===== config.mk =====
export PLATFORM = asap7
export DESIGN_NAME = boid_frame_sched_flat
export DESIGN_NICKNAME = d
export VERILOG_FILES = /design/src/rtl/boid_frame_sched_if.sv /design/src/rtl/boid_frame_sched.sv /design/src/flat_wrapper.sv
export SDC_FILE = /design/constraint.sdc
export NUM_CORES = 1
export LEC_CHECK = 0
export BUFFER_PORTS_ARGS = -buffer_cell BUFx3_ASAP7_75t_R
export CELL_PAD_IN_SITES_DETAIL_PLACEMENT = 0
export CELL_PAD_IN_SITES_GLOBAL_PLACEMENT = 2
export CORE_ASPECT_RATIO = 1.1
export CORE_MARGIN = 1
export CORE_UTILIZATION = 35
export CORNER = TC
export CTS_BUF_LIST = BUFx4_ASAP7_75t_R BUFx8_ASAP7_75t_R BUFx16f_ASAP7_75t_R
export DETAILED_ROUTE_END_ITERATION = 16
export GPL_ROUTABILITY_DRIVEN = 0
export PLACE_DENSITY_LB_ADDON = 0.3
export SYNTH_ARGS = -nofsm -noshare
export SYNTH_HDL_FRONTEND = slang
export SYNTH_SLANG_ARGS = --single-unit

===== constraint.sdc =====
# times in ps, capacitances in fF
create_clock -name clk -period 347 [get_ports clk]
set_input_delay 34.7 -clock clk [delete_from_list [all_inputs] [get_ports clk]]
set_output_delay 34.7 -clock clk [all_outputs]
set_load 2 [all_outputs]

===== src/rtl/boid_frame_sched_if.sv =====
// Scheduler-side bundle: frame tick/overrun control in, memory/datapath strobes out.
// master = the scheduler itself, slave = its consumers (VGA timing, memory, datapath).
interface boid_frame_sched_if #(
   parameter int IW        = 2,
   parameter int WB_CYCLES = 7
);
   logic                 frame_tick;
   logic                 clr_overrun;
   logic [IW-1:0]        which_boid;
   logic                 rd_en;
   logic [IW-1:0]        rd_addr;
   logic                 rd_self;
   logic                 dp_clr;
   logic                 dp_en;
   logic [WB_CYCLES-1:0] wb_en;
   logic                 busy;
   logic                 done;
   logic                 overrun;
   logic [15:0]          frame_cnt;

   modport master (
      input  frame_tick, clr_overrun,
      output which_boid, rd_en, rd_addr, rd_self, dp_clr, dp_en, wb_en,
             busy, done, overrun, frame_cnt
   );

   modport slave (
      output frame_tick, clr_overrun,
      input  which_boid, rd_en, rd_addr, rd_self, dp_clr, dp_en, wb_en,
             busy, done, overrun, frame_cnt
   );
endinterface


===== src/rtl/boid_frame_sched.sv =====
// Frame scheduler: one O(N^2) boid update pass per frame tick
// (LOAD self, SCAN neighbours, DRAIN, WB strobes, NEXT boid, DONE).
module boid_frame_sched #(
   parameter int          NUM_BOIDS     = 2,
   parameter int          WB_CYCLES     = 7,
   parameter int          IW            = $clog2(NUM_BOIDS) + 1,
   parameter logic [15:0] FRAME_CNT_RST = 16'h0000
) (
   input  logic               clk,
   input  logic               reset,
   boid_frame_sched_if.master bus
);
   localparam int            WW        = $clog2(WB_CYCLES + 1);
   localparam logic [IW-1:0] LAST_BOID = IW'(NUM_BOIDS - 1);
   localparam logic [IW-1:0] LAST_SCAN = IW'(NUM_BOIDS - 2);
   localparam logic [WW-1:0] LAST_WB   = WW'(WB_CYCLES - 1);

   typedef enum logic [2:0] {
      S_IDLE, S_LOAD, S_SCAN, S_DRAIN, S_WB, S_NEXT, S_DONE
   } state_t;

   state_t        state_q, state_d;
   logic [IW-1:0] which_q, which_d;
   logic [IW-1:0] nbr_q, nbr_d, nbr_step;
   logic [IW-1:0] scan_q, scan_d;
   logic [WW-1:0] wb_q, wb_d;
   logic          dp_en_q;
   logic          overrun_q;
   logic [15:0]   frame_cnt_q;

   // Neighbour index after the current one, hopping over the self boid.
   always_comb begin
      nbr_step = nbr_q + 1'b1;
      if (nbr_step == which_q) nbr_step = nbr_q + IW'(2);
   end

   always_comb begin
      state_d     = state_q;
      which_d     = which_q;
      nbr_d       = nbr_q;
      scan_d      = scan_q;
      wb_d        = wb_q;
      bus.rd_en   = 1'b0;
      bus.rd_self = 1'b0;
      bus.rd_addr = '0;
      bus.dp_clr  = 1'b0;
      bus.wb_en   = '0;
      bus.done    = 1'b0;
      case (state_q)
         S_IDLE: begin
            if (bus.frame_tick) begin
               which_d = '0;
               state_d = S_LOAD;
            end
         end
         S_LOAD: begin
            bus.rd_en   = 1'b1;
            bus.rd_self = 1'b1;
            bus.rd_addr = which_q;
            bus.dp_clr  = 1'b1;
            nbr_d       = (which_q == '0) ? IW'(1) : '0;
            scan_d      = '0;
            state_d     = S_SCAN;
         end
         S_SCAN: begin
            bus.rd_en   = 1'b1;
            bus.rd_addr = nbr_q;
            nbr_d       = nbr_step;
            scan_d      = scan_q + 1'b1;
            if (scan_q == LAST_SCAN) state_d = S_DRAIN;
         end
         S_DRAIN: begin
            wb_d    = '0;
            state_d = S_WB;
         end
         S_WB: begin
            bus.wb_en = WB_CYCLES'(1) << wb_q;
            wb_d      = wb_q + 1'b1;
            if (wb_q == LAST_WB) state_d = S_NEXT;
         end
         S_NEXT: begin
            if (which_q == LAST_BOID) begin
               which_d = '0;
               state_d = S_DONE;
            end else begin
               which_d = which_q + 1'b1;
               state_d = S_LOAD;
            end
         end
         S_DONE: begin
            bus.done = 1'b1;
            state_d  = S_IDLE;
         end
         default: state_d = S_IDLE;
      endcase
   end

   // Memory data lands one cycle after each SCAN read, hence the delayed dp_en.
   always_ff @(posedge clk or negedge reset) begin
      if (!reset) begin
         state_q     <= S_IDLE;
         which_q     <= '0;
         nbr_q       <= '0;
         scan_q      <= '0;
         wb_q        <= '0;
         dp_en_q     <= 1'b0;
         overrun_q   <= 1'b0;
         frame_cnt_q <= FRAME_CNT_RST;
      end else begin
         state_q <= state_d;
         which_q <= which_d;
         nbr_q   <= nbr_d;
         scan_q  <= scan_d;
         wb_q    <= wb_d;
         dp_en_q <= (state_q == S_SCAN);
         if (state_q == S_DONE) frame_cnt_q <= frame_cnt_q + 16'd1;
         if (bus.frame_tick && (state_q != S_IDLE)) overrun_q <= 1'b1;
         else if (bus.clr_overrun)                  overrun_q <= 1'b0;
      end
   end

   assign bus.which_boid = which_q;
   assign bus.dp_en      = dp_en_q;
   assign bus.busy       = (state_q != S_IDLE);
   assign bus.overrun    = overrun_q;
   assign bus.frame_cnt  = frame_cnt_q;
endmodule


===== src/flat_wrapper.sv =====
// flat-port wrapper written by rule: the top's interface ports become plain ports
module boid_frame_sched_flat 
#(
   parameter int          NUM_BOIDS     = 2,
   parameter int          WB_CYCLES     = 7,
   parameter int          IW            = $clog2(NUM_BOIDS) + 1,
   parameter logic [15:0] FRAME_CNT_RST = 16'h0000
)
  (clk, reset, bus_frame_tick, bus_clr_overrun, bus_which_boid, bus_rd_en, bus_rd_addr, bus_rd_self, bus_dp_clr, bus_dp_en, bus_wb_en, bus_busy, bus_done, bus_overrun, bus_frame_cnt);
  boid_frame_sched_if #(.IW(IW), .WB_CYCLES(WB_CYCLES)) bus_i ();
  input  logic clk;
  input  logic reset;
  input wire logic [$bits(bus_i.frame_tick)-1:0] bus_frame_tick;
  input wire logic [$bits(bus_i.clr_overrun)-1:0] bus_clr_overrun;
  output wire logic [$bits(bus_i.which_boid)-1:0] bus_which_boid;
  output wire logic [$bits(bus_i.rd_en)-1:0] bus_rd_en;
  output wire logic [$bits(bus_i.rd_addr)-1:0] bus_rd_addr;
  output wire logic [$bits(bus_i.rd_self)-1:0] bus_rd_self;
  output wire logic [$bits(bus_i.dp_clr)-1:0] bus_dp_clr;
  output wire logic [$bits(bus_i.dp_en)-1:0] bus_dp_en;
  output wire logic [$bits(bus_i.wb_en)-1:0] bus_wb_en;
  output wire logic [$bits(bus_i.busy)-1:0] bus_busy;
  output wire logic [$bits(bus_i.done)-1:0] bus_done;
  output wire logic [$bits(bus_i.overrun)-1:0] bus_overrun;
  output wire logic [$bits(bus_i.frame_cnt)-1:0] bus_frame_cnt;
  assign bus_i.frame_tick = bus_frame_tick;
  assign bus_i.clr_overrun = bus_clr_overrun;
  assign bus_which_boid = bus_i.which_boid;
  assign bus_rd_en = bus_i.rd_en;
  assign bus_rd_addr = bus_i.rd_addr;
  assign bus_rd_self = bus_i.rd_self;
  assign bus_dp_clr = bus_i.dp_clr;
  assign bus_dp_en = bus_i.dp_en;
  assign bus_wb_en = bus_i.wb_en;
  assign bus_busy = bus_i.busy;
  assign bus_done = bus_i.done;
  assign bus_overrun = bus_i.overrun;
  assign bus_frame_cnt = bus_i.frame_cnt;
  boid_frame_sched #(.NUM_BOIDS(NUM_BOIDS), .WB_CYCLES(WB_CYCLES), .IW(IW), .FRAME_CNT_RST(FRAME_CNT_RST)) u_core (.clk(clk), .reset(reset), .bus(bus_i));
endmodule

==> results.md <==
- CP Launch Type: flop
- DR DRC count: 0
- Maxcap violations: 0
- Die area: 110 µm²
- Slowest cell on the critical path: DFFASRHQNx1
- Inserted Diodes: 0
- TritonCTS Buffers: 5
- Setup Viol. Count Final: 0
- Post-route ant nets: 0
- Cell mode on critical path: BUFx3
- Synth area leaders: DFFASRHQNx1, INVx1, XNOR2x1
- Yosys cell types: 27
- Yosys top cell by area: DFFASRHQNx1
- Htree depth: 2
- Clock Path Buffers: 2
- Vias in the first global route: 1677
- Yosys reg bits: 30
- CP max FO: 13
- Top-count cell post-synth: INVx1
- DR vias: 1769
- Wirelength, routed: 479 µm
- Avg Inst Size Synth: 0.139 µm²
- Ys Warns: 1
- Synth top cells by count: INVx1, DFFASRHQNx1, OR3x1, AND3x1
- Slew @ Worst Pin: 103 ps
- Post-Synthesis Cell Area: 25.3 µm²
- Crit. End Element: output pin
- Crit Path Category: reg2out
- CTS sink count: 30
- Post-synthesis sequential area ratio: 0.450
- Ys flop type: DFFASRHQNx1
- Req. time, crit path: 312 ps
- CP peak stage delay: 62 ps
- Final hold vios: 0
- CTS tree: built
- Pins over their slew limit: 0
- Via-to-Cell Ratio: 5.63
- TritonRoute pass-1 iters: 3
- Worst-Skew Late Latency: 55 ps
- Ports: 38
- Unrepaired setup endpoints after global routing: no
- DP Wirelength: 344 µm
- Storage cell area: 11.4 µm²
- GRT Overall Usage: 0.0558
- DIE HEIGHT: 10.9 µm
- Layout Utilization: 0.460
- Detailed Route Iter0 Violations: 29
- Worst VDD drop: 3.09 mV
- Setup Skew: 3.23 ps
- Rows: 32
- Status: completed
- Share of cells above drive strength 1: 0.316
- Crit path time final: 330 ps
- Routed WL per cell: 1.53 µm
- Area added between synthesis and finish: 26.6%
- Pleak: 0.0249 µW
- Largest net degree at the start of global routing: 31
- Nets: 253
- Pwr/cell area: 13400 mW/mm²
- Initial Utilization: 0.363
- First-pass GRT wire length: 792 µm
- Fin Setup TNS: 0 ps
- Hold Path Class: in2async
- Congestion Overflow GR: 0
- Final Cycle Share: 0.950
- Die Wd: 10.1 µm
- Cells after Synth: 182
- Post-synth ARST share: 1.00
- CP arrival: 295 ps
- Filler cell count: 415
- PortBufs: 37
- Max-Slew Margin vs Limit: 0.677
- Root Buffer: BUFx4
- Highest Clock Rate: 3030 MHz
- Critical path, cell by cell: BUFx3, INVx1, OR3x1, NOR2x1, AND3x1, BUFx3
- Core outline area: 69.5 µm²
- Worst-path clk slew: 21 ps
- Multi-input gate area: 11.5 µm²
- Area share of the leading cell type in the synthesized netlist: 0.450
[sequential cells by signal, indices dropped and copies added (netlist names)]
name,count
u_core.nbr_q,2
u_core.scan_q,2
u_core.bus.frame_cnt,16
u_core.bus.overrun,1
u_core.state_q,3
u_core.wb_q,3
u_core.bus.which_boid,2
u_core.bus.dp_en,1
[path summary, 6_finish.rpt]
path	start	to	slack [ps]	cells after the start
worst min register to register	u_core.bus.frame_cnt[15]	u_core.bus.frame_cnt[15]	65	2
worst min-delay path	reset	u_core.bus.frame_cnt[6]	1	2
worst max register to register	u_core.bus.frame_cnt[1]	u_core.bus.frame_cnt[8]	48	4
min in group clk	bus_clr_overrun	u_core.bus.overrun	1	3
worst max-delay path	u_core.state_q[1]	bus_wb_en[6]	17	6
max in group asynchronous	reset	u_core.nbr_q[1]	316	2
[cell families after synthesis]
group,after synthesis,share of synthesized area
AOI/OAI and AO/OA,31,0.133
xor gates and xnor gates,16,0.106
buffers and inverters,45,0.0941
DFF,30,0.450
other,1,0.00173
and+or+nand+nor,59,0.214
[final cells by class]
type                       instances  area share
clock buffer                       6      0.0214
clock inverter                     2     0.00456
inverter                          34      0.0465
multi-input combinational        106       0.358
sequential                        30       0.356
tap                               64      0.0584
tie                               30      0.0410
timing repair buffer              42       0.114
[report_power, final]
part           internal (µW)  switching [µW]
combinational            106             114
clock                   37.7            38.3
sequential               106            25.7
total                    250             178
[metal layers]
| layer | GRT usage | routed length, µm | up-vias |
|---|---|---|---|
| M3 | 0.0989 | 223 | 87 |
| M4 | 0.0245 | 39 | 26 |
| M7 | 0 | 0 | - |
| M2 | 0.132 | 198 | 964 |
| M5 | 0.0210 | 17 | 0 |
| M6 | 0 | 0 | 0 |
| M1 | - | - | 692 |
[placed cells by master (no fill, tap or decap)]
cell         instances
TIEHIx1             30
BUFx3               40
AO222x2              1
OR4x1                8
OAI21x1              8
XOR2x2               2
OA21x2               4
OA211x2              4
OR2x2                3
AND3x1              11
OR5x1                2
BUFx2                2
DFFASRHQNx1         30
BUFx8                1
XNOR2x2              6
INVx2                1
AND4x1               2
BUFx4                5
OR3x1               15
AO32x1               3
OR5x2                1
AO22x1               1
AOI21x1              1
INVx1               34
INVx4                1
AO21x1               9
NAND2x1              5
XNOR2x1              8
NOR2x1               4
AND2x2               8
[critical path, delay by kind of cell (launching register included)]
kind	cells	cell delay, ps
buffers and inverters	3	82
flip-flops	1	62
AND/OR/NAND/NOR	3	93
[stage by stage]
step	hold WS (ps)	total power, µW	setup slack, ps	std cells	cell area, µm²
after CTS	0.954	430	17.3	314	32.0
after floorplan	13.5	302	80.1	211	26.5
final	1.28	427	17.3	314	32.0
after detailed placement	51.5	354	52.0	304	31.0
after global placement	51.1	355	55.4	304	31.0
after global routing	1.12	446	5.75	314	32.0
[what timing repair did]
item	CTS	global route
gates resized for setup	0	0
hold buffers	2	0
setup endpoints to repair	0	0
endpoints found under the hold margin	31	0
setup buffers	0	0
No activity file was read; power rests on OpenSTA's default activity.
